File: config.mk
export PLATFORM = ihp-sg13g2
export DESIGN_NAME = jtframe_padassign
export DESIGN_NICKNAME = d
export VERILOG_FILES = /design/src/rtl/jtframe_padassign_pkg.sv /design/src/rtl/jtframe_rr_arb.sv /design/src/rtl/jtframe_padassign.sv
export SDC_FILE = /design/constraint.sdc
export NUM_CORES = 1
export LEC_CHECK = 0
export ABC_AREA = 1
export ABC_CLOCK_PERIOD_IN_PS = 12400
export BUFFER_PORTS_ARGS = -buffer_cell sg13g2_buf_2
export CORE_MARGIN = 17
export CORE_UTILIZATION = 64
export DETAILED_ROUTE_END_ITERATION = 8
export MAX_ROUTING_LAYER = Metal4
export PLACE_DENSITY = 0.88
export SLEW_MARGIN = 20
export SYNTH_ARGS = -nofsm -noshare
export SYNTH_HDL_FRONTEND = slang
export SYNTH_SLANG_ARGS = --single-unit
File: constraint.sdc
create_clock -name clk -period 12.4 [get_ports clk]
set_clock_uncertainty 0.15 [all_clocks]
set_input_delay 1.24 -clock clk [delete_from_list [all_inputs] [get_ports clk]]
set_output_delay 1.24 -clock clk [all_outputs]
set_load 0.005 [all_outputs]
File: src/rtl/jtframe_padassign_pkg.sv
// Shared pad constants and helpers for the dynamic pad-to-slot assignment logic.
// Mirrors the pad layout used by the input conditioning stage.
package jtframe_padassign_pkg;
  localparam int NUM_PADS      = 4;
  localparam int PAD_W         = 16;
  localparam int START_BIT_DEF = 6;
  localparam int COIN_BIT_DEF  = 7;
  localparam logic [7:0] OWNER_RESET = 8'hE4;

  typedef logic [PAD_W-1:0] pad_word_t;
  typedef logic [1:0]       pad_idx_t;

  // Lowest-index slot whose valid bit is clear (0 when none is free).
  function automatic pad_idx_t first_free(input logic [NUM_PADS-1:0] valid);
    pad_idx_t idx;
    idx = '0;
    for (int i = NUM_PADS-1; i >= 0; i--) begin
      if (!valid[i]) idx = pad_idx_t'(i);
    end
    return idx;
  endfunction
endpackage

File: src/rtl/jtframe_rr_arb.sv
// Four-way round-robin arbiter: picks the first requester at or above ptr, wrapping 3->0.
module jtframe_rr_arb
  import jtframe_padassign_pkg::*;
(
  input  logic [NUM_PADS-1:0] req,
  input  pad_idx_t            ptr,
  output logic [NUM_PADS-1:0] gnt,
  output pad_idx_t            gnt_idx,
  output logic                any
);
  always_comb begin
    pad_idx_t cand;
    cand    = '0;
    gnt_idx = '0;
    // Walk offsets from farthest to nearest so the nearest requester wins.
    for (int k = NUM_PADS-1; k >= 0; k--) begin
      cand = ptr + pad_idx_t'(k);
      if (req[cand]) gnt_idx = cand;
    end
    any = |req;
    gnt = any ? (NUM_PADS'(1) << gnt_idx) : '0;
  end
endmodule

File: src/rtl/jtframe_padassign.sv
// Assigns physical pads to player slots on START, frees idle slots after a frame timeout,
// and routes each owner's pad word to its slot. enable=0 gives a registered identity map.
module jtframe_padassign
  import jtframe_padassign_pkg::*;
#(
  parameter int START_BIT      = START_BIT_DEF,
  parameter int TIMEOUT_FRAMES = 1800
) (
  input  logic        clk,
  input  logic        rst,
  input  logic        vs,
  input  logic        enable,
  input  logic        lock,
  input  logic        clear,
  input  logic [15:0] pad_joy1,
  input  logic [15:0] pad_joy2,
  input  logic [15:0] pad_joy3,
  input  logic [15:0] pad_joy4,
  output logic [15:0] slot_joy1,
  output logic [15:0] slot_joy2,
  output logic [15:0] slot_joy3,
  output logic [15:0] slot_joy4,
  output logic [3:0]  slot_valid,
  output logic [7:0]  slot_owner,
  output logic        grant_evt
);
  localparam int CW = (TIMEOUT_FRAMES > 0) ? $clog2(TIMEOUT_FRAMES + 1) : 1;
  localparam logic [CW-1:0] TMAX = CW'(TIMEOUT_FRAMES);

  pad_word_t pad_in [NUM_PADS];
  pad_word_t sync_q [NUM_PADS];
  pad_word_t sync_d [NUM_PADS];
  pad_word_t sjoy_q [NUM_PADS];
  pad_word_t sjoy_d [NUM_PADS];
  logic [CW-1:0] idle_q [NUM_PADS];
  logic [CW-1:0] idle_d [NUM_PADS];
  logic [NUM_PADS-1:0] prev_q, prev_d, valid_q, valid_d, asg_q, asg_d;
  logic [2*NUM_PADS-1:0] owner_q, owner_d;
  pad_idx_t rr_q, rr_d;
  logic vs_s_q, vs_s_d, vs_l_q, vs_l_d, en_q, en_d, gevt_q, gevt_d;
  logic [NUM_PADS-1:0] start_edge, req, gnt;
  pad_idx_t gnt_idx, free_idx;
  logic gnt_any, vs_rise;

  assign pad_in[0] = pad_joy1;
  assign pad_in[1] = pad_joy2;
  assign pad_in[2] = pad_joy3;
  assign pad_in[3] = pad_joy4;

  always_comb begin
    for (int p = 0; p < NUM_PADS; p++) begin
      sync_d[p]     = pad_in[p];
      prev_d[p]     = sync_q[p][START_BIT];
      start_edge[p] = sync_q[p][START_BIT] & ~prev_q[p];
    end
    req = start_edge & ~asg_q;
  end

  jtframe_rr_arb u_arb (
    .req     (req),
    .ptr     (rr_q),
    .gnt     (gnt),
    .gnt_idx (gnt_idx),
    .any     (gnt_any)
  );

  always_comb begin
    pad_idx_t own;
    logic [CW-1:0] idle_inc;
    own      = '0;
    idle_inc = '0;
    vs_s_d   = vs;
    vs_l_d   = vs_s_q;
    en_d     = enable;
    vs_rise  = vs_s_q & ~vs_l_q;
    free_idx = first_free(valid_q);
    valid_d  = valid_q;
    asg_d    = asg_q;
    owner_d  = owner_q;
    rr_d     = rr_q;
    gevt_d   = 1'b0;
    for (int s = 0; s < NUM_PADS; s++) idle_d[s] = idle_q[s];

    if (!enable) begin
      valid_d = '0;
      asg_d   = '0;
      owner_d = OWNER_RESET;
      rr_d    = '0;
      for (int s = 0; s < NUM_PADS; s++) idle_d[s] = '0;
    end else if (clear) begin
      valid_d = '0;
      asg_d   = '0;
      for (int s = 0; s < NUM_PADS; s++) idle_d[s] = '0;
    end else if (!lock) begin
      for (int s = 0; s < NUM_PADS; s++) begin
        if (valid_q[s]) begin
          own      = owner_q[2*s +: 2];
          idle_inc = idle_q[s] + CW'(1);
          if (|sync_q[own]) begin
            idle_d[s] = '0;
          end else if (vs_rise && TIMEOUT_FRAMES != 0) begin
            idle_d[s] = idle_inc;
            if (idle_inc == TMAX) begin
              valid_d[s] = 1'b0;
              asg_d[own] = 1'b0;
              idle_d[s]  = '0;
            end
          end
        end
      end
      // Grant decision sees only slots free before this clk; slots freed above wait a cycle.
      if (gnt_any && !(&valid_q)) begin
        valid_d[free_idx]          = 1'b1;
        owner_d[2*free_idx +: 2]   = gnt_idx;
        asg_d                      = asg_d | gnt;
        idle_d[free_idx]           = '0;
        rr_d                       = gnt_idx + 2'd1;
        gevt_d                     = 1'b1;
      end
    end

    for (int p = 0; p < NUM_PADS; p++) begin
      sjoy_d[p] = '0;
      if (!lock) begin
        if (!enable) sjoy_d[p] = sync_q[p];
        else if (valid_q[p]) sjoy_d[p] = sync_q[owner_q[2*p +: 2]];
      end
    end
  end

  always_ff @(posedge clk or posedge rst) begin
    if (rst) begin
      for (int p = 0; p < NUM_PADS; p++) begin
        sync_q[p] <= '0;
        sjoy_q[p] <= '0;
        idle_q[p] <= '0;
      end
      prev_q  <= '0;
      valid_q <= '0;
      asg_q   <= '0;
      owner_q <= OWNER_RESET;
      rr_q    <= '0;
      vs_s_q  <= 1'b0;
      vs_l_q  <= 1'b0;
      en_q    <= 1'b1;
      gevt_q  <= 1'b0;
    end else begin
      for (int p = 0; p < NUM_PADS; p++) begin
        sync_q[p] <= sync_d[p];
        sjoy_q[p] <= sjoy_d[p];
        idle_q[p] <= idle_d[p];
      end
      prev_q  <= prev_d;
      valid_q <= valid_d;
      asg_q   <= asg_d;
      owner_q <= owner_d;
      rr_q    <= rr_d;
      vs_s_q  <= vs_s_d;
      vs_l_q  <= vs_l_d;
      en_q    <= en_d;
      gevt_q  <= gevt_d;
    end
  end

  assign slot_joy1  = sjoy_q[0];
  assign slot_joy2  = sjoy_q[1];
  assign slot_joy3  = sjoy_q[2];
  assign slot_joy4  = sjoy_q[3];
  assign slot_valid = en_q ? valid_q : 4'hF;
  assign slot_owner = owner_q;
  assign grant_evt  = gevt_q;
endmodule

After elaboration in Yosys (flattened, before gate mapping)
Index checks and enable logic that the tools add are counted.
W data, S select, Z words.
{"block": "word_totals", "in_bits": 70, "word_cells": 268, "ff_bits": 198}
{"block": "classes", "n_eq_ne": 8, "bitwise": 29, "shifts": 3, "addsub": 9, "mux": 163, "n_reduce_logical": 15, "magnitude_cmp": 20}
{"op": "$mux W16", "n": 20}
{"op": "$mux W11", "n": 29}
{"op": "$mux W44", "n": 4}
{"op": "$mux W4", "n": 38}
{"op": "$bmux W16 S2", "n": 4}
{"op": "$reduce_or A16 Y1", "n": 4}
{"op": "$add A11 B1 Y11 const B", "n": 4}
{"op": "$and A44 B44 Y44", "n": 1}
{"op": "$eq A11 B11 Y1 const B", "n": 4}
{"op": "$not A44 Y44", "n": 1}
{"op": "$mux W1", "n": 41}
{"op": "$neg A3 Y34", "n": 1}
{"op": "$shift A2 B34 Y8 const A", "n": 1}
{"op": "$shiftx A2 B34 Y8", "n": 1}
{"op": "$mux W8", "n": 4}
{"op": "$lt A2 B3 Y1 const B", "n": 9}
{"op": "$mux W2", "n": 12}
{"op": "$demux W11 S2", "n": 1}
{"op": "$and A4 B4 Y4", "n": 5}
{"op": "$not A4 Y4", "n": 5}
{"op": "$ge A3 B3 Y1 const B", "n": 5}
{"op": "$not A2 Y3", "n": 5}
{"op": "$demux W1 S2", "n": 5}
{"op": "$ge A2 B1 Y1 const B", "n": 5}
{"op": "other kinds (17)", "n": 38}

Logic depth before layout (Yosys ltp)
Gate-level depths: netlist (run 1).
{"block": "logic_depth", "depth_word": 42, "ltp_mapped": 21}

Modules after synthesis
A second synthesis (run 1) with hierarchy kept.
{"block": "hier_totals", "cells_unflattened": 1541, "area_unflattened_um2": 21022.4}
{"module": "jtframe_padassign", "area_each_um2": 20527.1, "instances": 1, "cells_per_inst": 1490, "seq_area_each_um2": 9699.8}
{"module": "jtframe_rr_arb", "area_each_um2": 495.3, "instances": 1, "cells_per_inst": 51, "seq_area_each_um2": 0.0}

Worst setup path after synthesis (run 1)
OpenSTA, ideal clock, no wires.
{"block": "synth_path", "path_type": "input to register", "from": "in enable", "to": "reg idle_q[8] (netlist name)", "setup_time_ns": 0.130, "slack_ns": 10.030, "stages": 9, "t_required_ns": 12.120, "arrival_time_ns": 2.090, "path_buffers": 1, "path_cell_list": "buf_2 inv_2 nor2_2 inv_1 nor2_2 inv_2 a21oi_1 nand3_1 o21ai_1"}
{"block": "synth_via", "elab_chain_cells": 1, "word_cells_on_any_way": 2}
{"element": "from (decl)", "line_no": "jtframe_padassign.sv:12", "text": "input logic enable,"}
{"element": "$ne A3 B2 Y1 (no source line) or $mux W44 (tied branches)"}
{"element": "to (signal, indexed assignment)", "line_no": "jtframe_padassign.sv:151", "text": "idle_q[p] <= idle_d[p];"}
{"element": "to (decl)", "line_no": "jtframe_padassign.sv:35", "text": "logic [CW-1:0] idle_q [NUM_PADS];"}
Parallel ways exist; a longest one is shown, timed or not.
A chain may end at the register's enable or synchronous reset.

Final worst setup path (run 1)
{"block": "layout_path", "from": "reg owner_q[6], in the netlist slot_owner[6]", "to": "out slot_owner[6]"}
{"element": "from (decl)", "line_no": "jtframe_padassign.sv:38", "text": "logic [2*NUM_PADS-1:0] owner_q, owner_d;"}
{"element": "from (signal assigned)", "line_no": "jtframe_padassign.sv:156", "text": "owner_q <= owner_d;"}
{"element": "to (decl)", "line_no": "jtframe_padassign.sv:24", "text": "output logic [7:0] slot_owner,"}
No word-level cell between the ends.

==> flow_summary.yaml, run 1 <==
placed_design:
  place.detailed.instances: 1735
  gp_routability_congestion: 0.6489
  dp_slack_ns: 9.659
  hpwlAfterDp_mm: 38.14
  port_buffers: 146
clock_tree:
  hold_buffers: 0
  cts_max_path_buffers: 3
  ctsResizeCount: 0
  cts_htree_levels: 5
  cts_tree: "done"
  tritoncts.num_buffers: 49
  clock_sinks: 198
  cts.repair_timing.setup_buffer_count: 0
  path_clk_slew_ns: 0.03
  cts_root_buf: "sg13g2_buf_8"
  worstSkewPairLatency_ns: 0.38
die:
  floorplan.initialDensity_pct: 65.31
  die_w_um: 214.9
  design.portCount: 147
  core.rowCount: 47
  core_um2: 32060
  design.die.area_um2: 46180
  floorplan.tapcells: 0
  fp.dieH_um: 214.9
setup_path:
  rrSetupSlack_ns: 9.89
  critical_path.endpoint_type: "primary output"
  setup.worst_path.start_class: "register"
  timing_worst_setup_path_type: "register to primary output"
  crit_arrival_ns: 1.21
  critical_path_required_ns: 11.01
  worst_path_fanout_max: 8
final_layout:
  stdcell_count: 1790
  postLayoutCoreUtil_pct: 74.19
  post_route_cells_drive_above_1_share_pct: 16.42
  filler_cell_count: 1443
  num_antenna_cells: 0
  growth_of_design_area_from_synthesis_to_finish_pct: 13.60
  final_nets: 1856
route:
  drc: 0
  post_drt_via_cell_ratio: 6.358
  drt_pre_antenna_iters: 5
  total_via_count_after_detailed_routing: 11380
  finalWirelength_mm: 49.80
  first_iter_violations: 1114
  ant_nets: 0
  routedWlPerCell_um: 27.82
grt:
  number_of_global_route_vias_before_repair: 10690
  grt_pass1_wl_mm: 75.41
  grt_start_max_net_pins: 17
  grt-ovfl-total: 0
  grt_util_all_layers_pct: 19.52
  antenna_found_initial: 0
logic_synthesis:
  post_synth.cell_area_avg_um2: 13.58
  syn_area_um2: 20940
  post_syn_nets: 1612
  synth.top_cell.area_share_pct: 46.33
  yosys.cell_types.count: 35
  library_cell_with_the_largest_summed_area_after_synthesis: "sg13g2_dfrbpq_1"
  netlist_instances: 1542
  seq_area_frac_synth_pct: 46.33
  yosys-top-cells-area: "sg13g2_dfrbpq_1, sg13g2_nand2_1, sg13g2_nor2_1"
  ys_seq_elements: 198
  yosys_warnings: 1
pwr:
  power_per_cell_area_nw_per_um2: 66.11
  vdd_ir_drop_max_v: 0.002852
  power.leakage_nw: 667.9
min_path:
  hold_path_class: "register to register"
outcome:
  status: "complete, but fails checks"
  violations_in_the_final_reports: "fanout limit"
sta:
  achievable-frequency_mhz: 385.3
  final_min_period_over_clock_period_pct: 20.93
  timing_hold_violations_final: 0
  finalWorstPathRequiredPeriod_ns: 2.596
  finalWorstSetupSlack_ns: 9.804
  slew_violations: 0
  tightestPinTransition_ns: 0.3658
  tns_ns: 0
  worst_slew_margin_rel_pct: 85.41
  rsz0062_at_grt: "no"
  finalSetupViolations: 0
  pins_over_their_fanout_limit: 1
  worst_hold_slack_ns: 0.05884
flow_run:
  max_cap_violations: 0
==> state kept, by name, summed over array words and instances (netlist names) <==
| name | cells |
|---|---|
| sync_q | 60 |
| idle_q | 44 |
| slot_joy1 | 16 |
| slot_joy2 | 16 |
| slot_joy3 | 16 |
| slot_joy4 | 16 |
| slot_owner | 8 |
| asg_q | 4 |
| prev_d | 4 |
| prev_q | 4 |
| valid_q | 4 |
| rr_q | 2 |
| en_q | 1 |
| grant_evt | 1 |
| vs_l_d | 1 |
| vs_l_q | 1 |
==> layout by cell type (no fill, tap or decap), types with 3 or more instances in the layout <==
| master | synthesis | final |
|---|---|---|
| sg13g2_nand2_2 | 31 | 31 |
| sg13g2_xnor2_1 | 23 | 23 |
| sg13g2_buf_2 | 9 | 146 |
| sg13g2_nand3_1 | 72 | 72 |
| sg13g2_nor2b_1 | 15 | 15 |
| sg13g2_nor4_1 | 3 | 3 |
| sg13g2_nor3_2 | 7 | 7 |
| sg13g2_nor2_2 | 42 | 42 |
| sg13g2_nand2b_1 | 11 | 11 |
| sg13g2_nor2_1 | 190 | 190 |
| sg13g2_inv_2 | 11 | 11 |
| sg13g2_and2_1 | 3 | 3 |
| sg13g2_dfrbpq_1 | 198 | 198 |
| sg13g2_a22oi_1 | 75 | 75 |
| sg13g2_xor2_1 | 3 | 3 |
| sg13g2_nand4_1 | 12 | 12 |
| sg13g2_nor3_1 | 28 | 28 |
| sg13g2_o21ai_1 | 118 | 118 |
| sg13g2_buf_16 | 2 | 16 |
| sg13g2_a221oi_1 | 3 | 3 |
| sg13g2_buf_1 | 31 | 110 |
| sg13g2_inv_1 | 176 | 182 |
| sg13g2_buf_8 | 12 | 33 |
| sg13g2_a21oi_1 | 23 | 23 |
| sg13g2_nand2_1 | 420 | 420 |
| sg13g2_nand3b_1 | 3 | 3 |
==> routing by layer <==
| metal | track usage (%) | wire length [um] | part of all wire [%] |
|---|---|---|---|
| Metal2 | 37.05 | 24410 | 49 |
| Metal4 | 1.833 | 5599 | 11 |
| Metal3 | 19.64 | 19800 | 40 |
| Metal5 | - | 0 | 0 |
==> Yosys cell counts, drive strengths merged <==
cell type / count
buf: 63
inv: 190
nor2b: 17
a21o: 2
o21ai: 118
nor4: 4
nor3: 35
xor2: 3
and2: 3
nand2: 451
nand4: 12
nand3b: 3
nand3: 72
nand2b: 12
a21oi: 24
a221oi: 3
xnor2: 23
and3: 2
dfrbpq: 198
nor2: 232
a22oi: 75
==> final timing paths <==
path / start / endpoint / depth (start not counted)
min in group asynchronous: rst / idle_q[6]$_DFFE_PP0P_ / 3
max: slot_owner[6]$_DFFE_PP1P_ / slot_owner[6] / 4
max reg2reg: slot_owner[6]$_DFFE_PP1P_ / asg_q[1]$_DFFE_PP0P_ / 20
max in group asynchronous: rst / asg_q[3]$_DFFE_PP0P_ / 6
min: vs_l_d$_DFF_PP0_ / vs_l_q$_DFF_PP0_ / 0
min reg2reg: vs_l_d$_DFF_PP0_ / vs_l_q$_DFF_PP0_ / 0
==> worst max-delay path, stage by stage, from the launching register on <==
cell and delay [ns]:
sg13g2_dfrbpq_1 0.27, sg13g2_buf_1 0.21, sg13g2_buf_1 0.21, sg13g2_inv_8 0.06
sg13g2_buf_2 0.09
==> cell type report <==
class | count | area [um^2] | area share (%)
clock buffer | 49 | 1504 | 6.323
timing repair buffer | 256 | 2123 | 8.924
inverter | 190 | 1078 | 4.531
sequential | 198 | 9700 | 40.77
multi-input combinational | 1091 | 9351 | 39.31
clock inverter | 6 | 32.66 | 0.1373
==> cells by family after synthesis <==
logic type | count (synthesis) | share of synthesized area [%]
simple gates | 843 | 32.45
compound gates | 222 | 10.39
flops | 198 | 46.33
xor+xnor | 26 | 1.803
buf+inv | 253 | 9.021
==> stage by stage <==
stage	total power, W	instance area (um^2)
global route	0.001611	23790
finish	0.001573	23790
floorplan	0.0009620	20940
global placement	0.0009925	22250
CTS	0.001572	23790
detailed placement	0.0009946	22250
==> where the power goes <==
group	total (W)	switching (W)	internal [W]
Sequential	0.000896	0.0000164	0.000880
Combinational	0.0000959	0.0000625	0.0000332
Clock	0.000581	0.000196	0.000384
Total	0.00157	0.000275	0.00130
Power figures use the tool's default switching activity.
==> run 2, diff against run 1 <==
--- a/config.mk
+++ b/config.mk
@@ -6,13 +6,13 @@
 export NUM_CORES = 1
 export LEC_CHECK = 0
 export ABC_AREA = 1
-export ABC_CLOCK_PERIOD_IN_PS = 12400
+export ABC_CLOCK_PERIOD_IN_PS = 2600
 export BUFFER_PORTS_ARGS = -buffer_cell sg13g2_buf_2
 export CORE_MARGIN = 17
-export CORE_UTILIZATION = 64
+export CORE_UTILIZATION = 59
 export DETAILED_ROUTE_END_ITERATION = 8
 export MAX_ROUTING_LAYER = Metal4
-export PLACE_DENSITY = 0.88
+export PLACE_DENSITY = 0.82
 export SLEW_MARGIN = 20
 export SYNTH_ARGS = -nofsm -noshare
 export SYNTH_HDL_FRONTEND = slang
==> constraint.sdc (replaced) <==
create_clock -name clk -period 2.6 [get_ports clk]
set_clock_uncertainty 0.15 [all_clocks]
set_input_delay 0.26 -clock clk [delete_from_list [all_inputs] [get_ports clk]]
set_output_delay 0.26 -clock clk [all_outputs]
set_load 0.005 [all_outputs]
==> run 2 against run 1 <==
Net effect: critical endpoint is now asg_q[2]$_DFFE_PP0P_; register-to-register slack got worse by 9.6 ns; clock-buffer cell count did not move; the run still ends with fanout limit unresolved; hold slack got worse by 0.0025 ns; non-clock buffer count rose by 70; power rose to 4.8 times the previous value; final cell count rose by 3.9%; largest power group unchanged; via count rose by 4.0%; flip-flop and latch count did not move; combinational power rose to 5.5 times the previous value; clock power rose to 4.8 times the previous value; sequential share of layout area fell by 1.8 points; critical path depth rose by 15.
==> flow_summary.yaml, run 2 (synthesis results as in run 1) <==
placed_design:
  port_buffers: 146
  placement.cell_area_um2: 22300
  gp_routability_congestion: 0.6277
  hpwlAfterDp_mm: 38.86
  dp_slack_ns: 0.3776
sta:
  final_min_period_over_clock_period_pct: 88.24
  rsz0062_at_grt: "no"
  finalWorstPathRequiredPeriod_ns: 2.294
  timing_hold_violations_final: 0
  worst_slew_margin_rel_pct: 81.80
  pins_over_their_fanout_limit: 1
  tightestPinTransition_ns: 0.4563
  achievable-frequency_mhz: 435.9
  finalWorstSetupSlack_ns: 0.3058
  slew_violations: 0
  tns_ns: 0
  finalSetupViolations: 0
setup_path:
  crit_arrival_ns: 2.40
  timing.critical_path.from: "slot_owner[4]$_DFFE_PP0P_"
  regToRegStartpoint: "slot_owner[4]$_DFFE_PP0P_"
  rrSetupSlack_ns: 0.31
  setup.worst_path.start_class: "register"
  critical_path_required_ns: 2.71
  worst_path_fanout_max: 8
  timing_worst_setup_path_type: "register to register"
  critical_path.endpoint_type: "register"
  regToRegEndpoint: "asg_q[2]$_DFFE_PP0P_"
  r2r_cells: 19
  timing.critical_path.to: "asg_q[2]$_DFFE_PP0P_"
pwr:
  power_per_cell_area_nw_per_um2: 305.0
  clkPwrFrac_pct: 36.9
  intPower_w: 0.006242
  comb_power_share_pct: 6.9
  switchingPower_w: 0.001358
  netSwitchingFraction_pct: 17.87
  vdd_ir_drop_max_v: 0.007754
  seq_power_share_pct: 56.3
  power.leakage_nw: 780.6
clock_tree:
  worstSkewPairLatency_ns: 0.38
  ctsResizeCount: 0
  clock_sinks: 198
  cts_htree_levels: 5
  cts_tree: "done"
  path_clk_slew_ns: 0.03
  cts_root_buf: "sg13g2_buf_8"
  tritoncts.num_buffers: 49
  cts_max_path_buffers: 3
final_layout:
  filler_cell_count: 1620
  largest_register_ff_count: 60
  num_antenna_cells: 0
  layout.cells.most_common: "sg13g2_nand2_1"
  final_nets: 1926
  final_cell_area_um2: 24920
  biggestRegsByFlops: "sync_q (60), idle_q (44)"
  post_route_cells_drive_above_1_share_pct: 16.02
  multiInputGateArea_um2: 9351
  growth_of_design_area_from_synthesis_to_finish_pct: 18.99
  final_cell_mix: "sg13g2_nand2_1, sg13g2_dfrbpq_1, sg13g2_nor2_1"
  postLayoutCoreUtil_pct: 71.68
  layout.area.seq_um2: 9700
  largest_register: "sync_q"
grt:
  antenna_found_initial: 0
  number_of_global_route_vias_before_repair: 11310
  grt_start_max_net_pins: 17
  grt_util_all_layers_pct: 19.10
  grt_pass1_wl_mm: 79.53
  grt-ovfl-total: 0
die:
  floorplan.tapcells: 0
  die_w_um: 222.4
  floorplan.initialDensity_pct: 60.24
  design.die.area_um2: 49460
  core_um2: 34760
  fp.dieH_um: 222.4
  core.rowCount: 49
  design.portCount: 147
route:
  ant_nets: 0
  post_drt_via_cell_ratio: 6.361
  drt_pre_antenna_iters: 5
  total_via_count_after_detailed_routing: 11830
  drc: 0
  finalWirelength_mm: 51.94
  first_iter_violations: 1040
  routedWlPerCell_um: 27.92
flow_run:
  max_cap_violations: 0
outcome:
  status: "complete, but fails checks"
  violations_in_the_final_reports: "fanout limit"
min_path:
  hold_path_class: "input pin to register"
-- run 2: changes by cell type in the layout (fill, tap and decap cells not counted), sizes merged --
cell	previous run	this run
buf	305	309
dlygate4sd3	0	66
-- run 2: metal layers --
metal | up-vias | global-route usage [%] | wire length (um)
Metal1 | 5691 | - | -
Metal2 | 5274 | 36.15 | 24900
Metal3 | 866 | 19.03 | 20060
Metal4 | 0 | 2.119 | 6982
Metal5 | - | - | 0
-- run 2: worst max-delay path: stages, from the launching register on --
cell and delay (ns):
sg13g2_dfrbpq_1 0.20, sg13g2_buf_1 0.16, sg13g2_buf_1 0.15, sg13g2_nor2_2 0.06, sg13g2_buf_1 0.15, sg13g2_nand2_1 0.06
sg13g2_nand2_1 0.05, sg13g2_nor2_1 0.15, sg13g2_nand2_1 0.09, sg13g2_nor2_1 0.11, sg13g2_nand2_1 0.15, sg13g2_nor3_2 0.23
sg13g2_nand3_1 0.13, sg13g2_nor2b_1 0.10, sg13g2_nand2_1 0.04, sg13g2_nand2_2 0.05, sg13g2_nand2_2 0.03, sg13g2_nand2_2 0.04
sg13g2_nand2_2 0.03, sg13g2_nand2_2 0.04
-- run 2: cell type report --
| type | count | area share (%) |
|---|---|---|
| repair buffers | 326 | 13.04 |
| clock inverters | 6 | 0.1311 |
| multi-input cells | 1091 | 37.53 |
| clock buffers | 49 | 6.037 |
| flip-flops and latches | 198 | 38.93 |
| inverters | 190 | 4.333 |
-- run 2: worst min-delay path by stage --
| stage | endpoint | depth (start not counted) | start | slack [ns] |
|---|---|---|---|---|
| after floorplan | prev_q[0]$_DFF_PP0_ | 0 | prev_d[0]$_DFF_PP0_ | 0.04 |
| after global placement | vs_l_q$_DFF_PP0_ | 0 | vs_l_d$_DFF_PP0_ | 0.05 |
| after detailed placement | vs_l_q$_DFF_PP0_ | 0 | vs_l_d$_DFF_PP0_ | 0.06 |
| after CTS | slot_owner[7]$_DFFE_PP1P_ | 4 | clear | 0.02 |
| after global routing | slot_owner[7]$_DFFE_PP1P_ | 4 | clear | 0.04 |
| final | slot_owner[5]$_DFFE_PP1P_ | 4 | clear | 0.06 |
-- run 2: metrics by stage --
stage                     power, W  instances  hold WS, ns
after floorplan           0.004561       1542      0.04221
after global placement    0.004744       1739      0.04830
after detailed placement  0.004750       1739      0.05604
after CTS                 0.007567       1860      0.01650
after global routing      0.007789       1860      0.04477
final                     0.007601       1860      0.05639
-- run 2: timing repair --
action | in CTS | in global routing
hold buffers | 66 | 0
endpoints found under the hold margin | 66 | 0
setup buffers | 0 | 0
-- run 2: power by group through the flow --
stage	clock [W]	sequential [W]	combinational, W
2_1_floorplan	0	0.00428	0.000279
3_3_place_gp	0	0.00431	0.000436
3_5_place_dp	0	0.00431	0.000444
4_1_cts	0.00278	0.00427	0.000510
5_1_grt	0.00294	0.00428	0.000570
6_report	0.00280	0.00428	0.000523
==> run 3, diff against run 2 <==
--- a/config.mk
+++ b/config.mk
@@ -16,4 +16,5 @@
 export SLEW_MARGIN = 20
 export SYNTH_ARGS = -nofsm -noshare
 export SYNTH_HDL_FRONTEND = slang
+export SYNTH_HIERARCHICAL = 1
 export SYNTH_SLANG_ARGS = --single-unit
==> run 3 against run 2 <==
Net effect: the run still ends with fanout limit unresolved; power hardly changed; clock-buffer cell count stayed put; clock power hardly changed; die area is 0.35% higher; via count is 0.74% lower; utilization is 0.40 points lower; flip-flop and latch count stayed put; critical path depth is 2 lower; largest cell class unchanged; largest power group unchanged.
==> flow_summary.yaml, run 3 <==
sta:
  finalSetupViolations: 0
  finalWorstPathRequiredPeriod_ns: 2.313
  pins_over_their_fanout_limit: 1
  rsz0062_at_grt: "no"
  finalWorstSetupSlack_ns: 0.2866
  tightestPinTransition_ns: 0.3557
  achievable-frequency_mhz: 432.3
  final_min_period_over_clock_period_pct: 88.98
  worst_slew_margin_rel_pct: 85.82
  timing_hold_violations_final: 0
  tns_ns: 0
  slew_violations: 0
clock_tree:
  cts_tree: "done"
  tritoncts.num_buffers: 49
  cts_htree_levels: 5
  cts.repair_timing.setup_buffer_count: 0
  cts_max_path_buffers: 3
  clock_sinks: 198
  path_clk_slew_ns: 0.03
  worstSkewPairLatency_ns: 0.38
  cts_root_buf: "sg13g2_buf_8"
logic_synthesis:
  post_synth.cell_area_avg_um2: 13.64
  synth_common_cells: "sg13g2_nand2_1, sg13g2_dfrbpq_1, sg13g2_nor2_1"
  yosys_warnings: 4
  yosys-top-cells-area: "sg13g2_dfrbpq_1, sg13g2_nand2_1, sg13g2_nor2_1"
  most_repeated_cell_in_the_gate_level_netlist_after_synthesis: "sg13g2_nand2_1"
  ys_seq_elements: 198
  netlist_instances: 1541
  seq_area_frac_synth_pct: 46.14
  post_syn_nets: 1611
  library_cell_with_the_largest_summed_area_after_synthesis: "sg13g2_dfrbpq_1"
  ys.flop_type: "sg13g2_dfrbpq_1"
  yosys.cell_types.count: 33
  syn_area_um2: 21030
  synth.top_cell.area_share_pct: 46.14
route:
  drt_pre_antenna_iters: 5
  post_drt_via_cell_ratio: 6.358
  finalWirelength_mm: 51.30
  drc: 0
  total_via_count_after_detailed_routing: 11740
  routedWlPerCell_um: 27.77
  ant_nets: 0
  first_iter_violations: 1089
outcome:
  violations_in_the_final_reports: "fanout limit"
  status: "complete, but fails checks"
final_layout:
  num_antenna_cells: 0
  biggestRegsByFlops: "sync_q (60), idle_q (44)"
  filler_cell_count: 1620
  growth_of_design_area_from_synthesis_to_finish_pct: 18.16
  largest_register: "sync_q"
  layout.cells.most_common: "sg13g2_nand2_1"
  final_nets: 1913
  post_route_cells_drive_above_1_share_pct: 16.40
  final_cell_mix: "sg13g2_nand2_1, sg13g2_dfrbpq_1, sg13g2_nor2_1"
  largest_register_ff_count: 60
placed_design:
  dp_slack_ns: 0.4017
  port_buffers: 146
  gp_routability_congestion: 0.7216
  hpwlAfterDp_mm: 38.34
die:
  design.portCount: 147
  design.die.area_um2: 49630
  core_um2: 34850
  floorplan.tapcells: 0
  fp.dieH_um: 222.8
  die_w_um: 222.8
  floorplan.initialDensity_pct: 60.33
  core.rowCount: 49
grt:
  antenna_found_initial: 0
  grt_pass1_wl_mm: 78.26
  grt_util_all_layers_pct: 18.76
  grt_start_max_net_pins: 17
  number_of_global_route_vias_before_repair: 11310
  grt-ovfl-total: 0
pwr:
  power_per_cell_area_nw_per_um2: 306.1
  netSwitchingFraction_pct: 17.81
  totalPowerFinal_w: 0.007604
  comb_power_share_pct: 7.2
  power.leakage_nw: 796.5
  seq_power_share_pct: 56.3
  vdd_ir_drop_max_v: 0.02977
  clkPwrFrac_pct: 36.6
  switchingPower_w: 0.001354
  intPower_w: 0.006249
setup_path:
  timing.critical_path.max_delay_family: "simple AND/OR/NAND/NOR gates"
  cp.buffers_inverters: 2
  crit_arrival_ns: 2.43
  setup.worst_path.start_class: "register"
  critPathSlowestCell: "sg13g2_dfrbpq_1"
  cp_common_cell: "sg13g2_nand2_1"
  worst_path_fanout_max: 8
  worst_path_max_stage_delay_ns: 0.32
  timing_worst_setup_path_type: "register to register"
  crit_chain: "buf_1 -> nor2_2 -> buf_1 -> nand2_1 -> nand2_1 -> nor2_1 -> nand2_1 -> nor2_1 -> nand2_2 -> nor3_2 -> nand3_1 -> nand2_1 -> nand2_1 -> nand2_1 -> nand2_1 -> nand2_1 -> nand2_2"
  critical_path_required_ns: 2.71
  critical_path.endpoint_type: "register"
min_path:
  hold_path_class: "register to register"
flow_run:
  max_cap_violations: 0
run 3: final timing paths:
kind	startpoint	endpoint	slack, ns	depth (start not counted)
max in group asynchronous	rst	prev_q[2]$_DFF_PP0_	1.50	5
min in group asynchronous	rst	sync_q[16]$_DFF_PP0_	0.25	3
setup reg to reg	slot_owner[6]$_DFFE_PP1P_	asg_q[3]$_DFFE_PP0P_	0.29	17
hold reg to reg	vs_l_d$_DFF_PP0_	vs_l_q$_DFF_PP0_	0.06	0
hold / removal	vs_l_d$_DFF_PP0_	vs_l_q$_DFF_PP0_	0.06	0
setup / recovery	slot_owner[6]$_DFFE_PP1P_	asg_q[3]$_DFFE_PP0P_	0.29	17
run 3: final cells by class:
type / instances / area (um^2) / area share, %
multi-input cells: 1078 / 9250 / 37.23
clock inverters: 6 / 32.66 / 0.1315
inverters: 188 / 1094 / 4.404
repair buffers: 328 / 3262 / 13.13
flip-flops and latches: 198 / 9700 / 39.04
clock buffers: 49 / 1504 / 6.055
run 3: logic make-up (layout without fill, tap and decap cells):
| logic type | Yosys count | in the layout | share of synthesized area (%) |
|---|---|---|---|
| flip-flops | 198 | 198 | 46.14 |
| AO/OA/AOI/OAI | 234 | 234 | 10.78 |
| XOR/XNOR | 27 | 27 | 1.864 |
| AND/OR/NAND/NOR | 817 | 817 | 31.34 |
| buffers and inverters | 265 | 571 | 9.874 |
run 3: per-stage QoR:
| stage | area, um^2 | cells | util (%) | hold WS [ns] |
|---|---|---|---|---|
| finish | 24840 | 1847 | 71.28 | 0.05537 |
| global placement | 22230 | 1726 | 63.78 | 0.04663 |
| detailed placement | 22230 | 1726 | 63.78 | 0.05098 |
| global route | 24840 | 1847 | 71.28 | 0.04399 |
| CTS | 24840 | 1847 | 71.28 | 0.03260 |
| floorplan | 21030 | 1541 | - | 0.04107 |
run 3: repair_timing:
item / in CTS / in global routing
endpoints found under the hold margin: 66 / 0
hold buffers: 66 / 0
resized for setup: 0 / 0
run 3: power by group through the flow:
stage	clock [W]	combinational [W]	sequential [W]
2_1_floorplan	0	0.000295	0.00428
3_3_place_gp	0	0.000452	0.00430
3_5_place_dp	0	0.000463	0.00430
4_1_cts	0.00278	0.000528	0.00427
5_1_grt	0.00292	0.000589	0.00428
6_report	0.00278	0.000544	0.00428
run 3: routing by layer:
metal	up-vias	global-route usage, %	routed length, um
Metal5	-	-	0
Metal1	5664	-	-
Metal3	739	23.10	24370
Metal2	5341	31.83	23040
Metal4	0	0.1862	3893
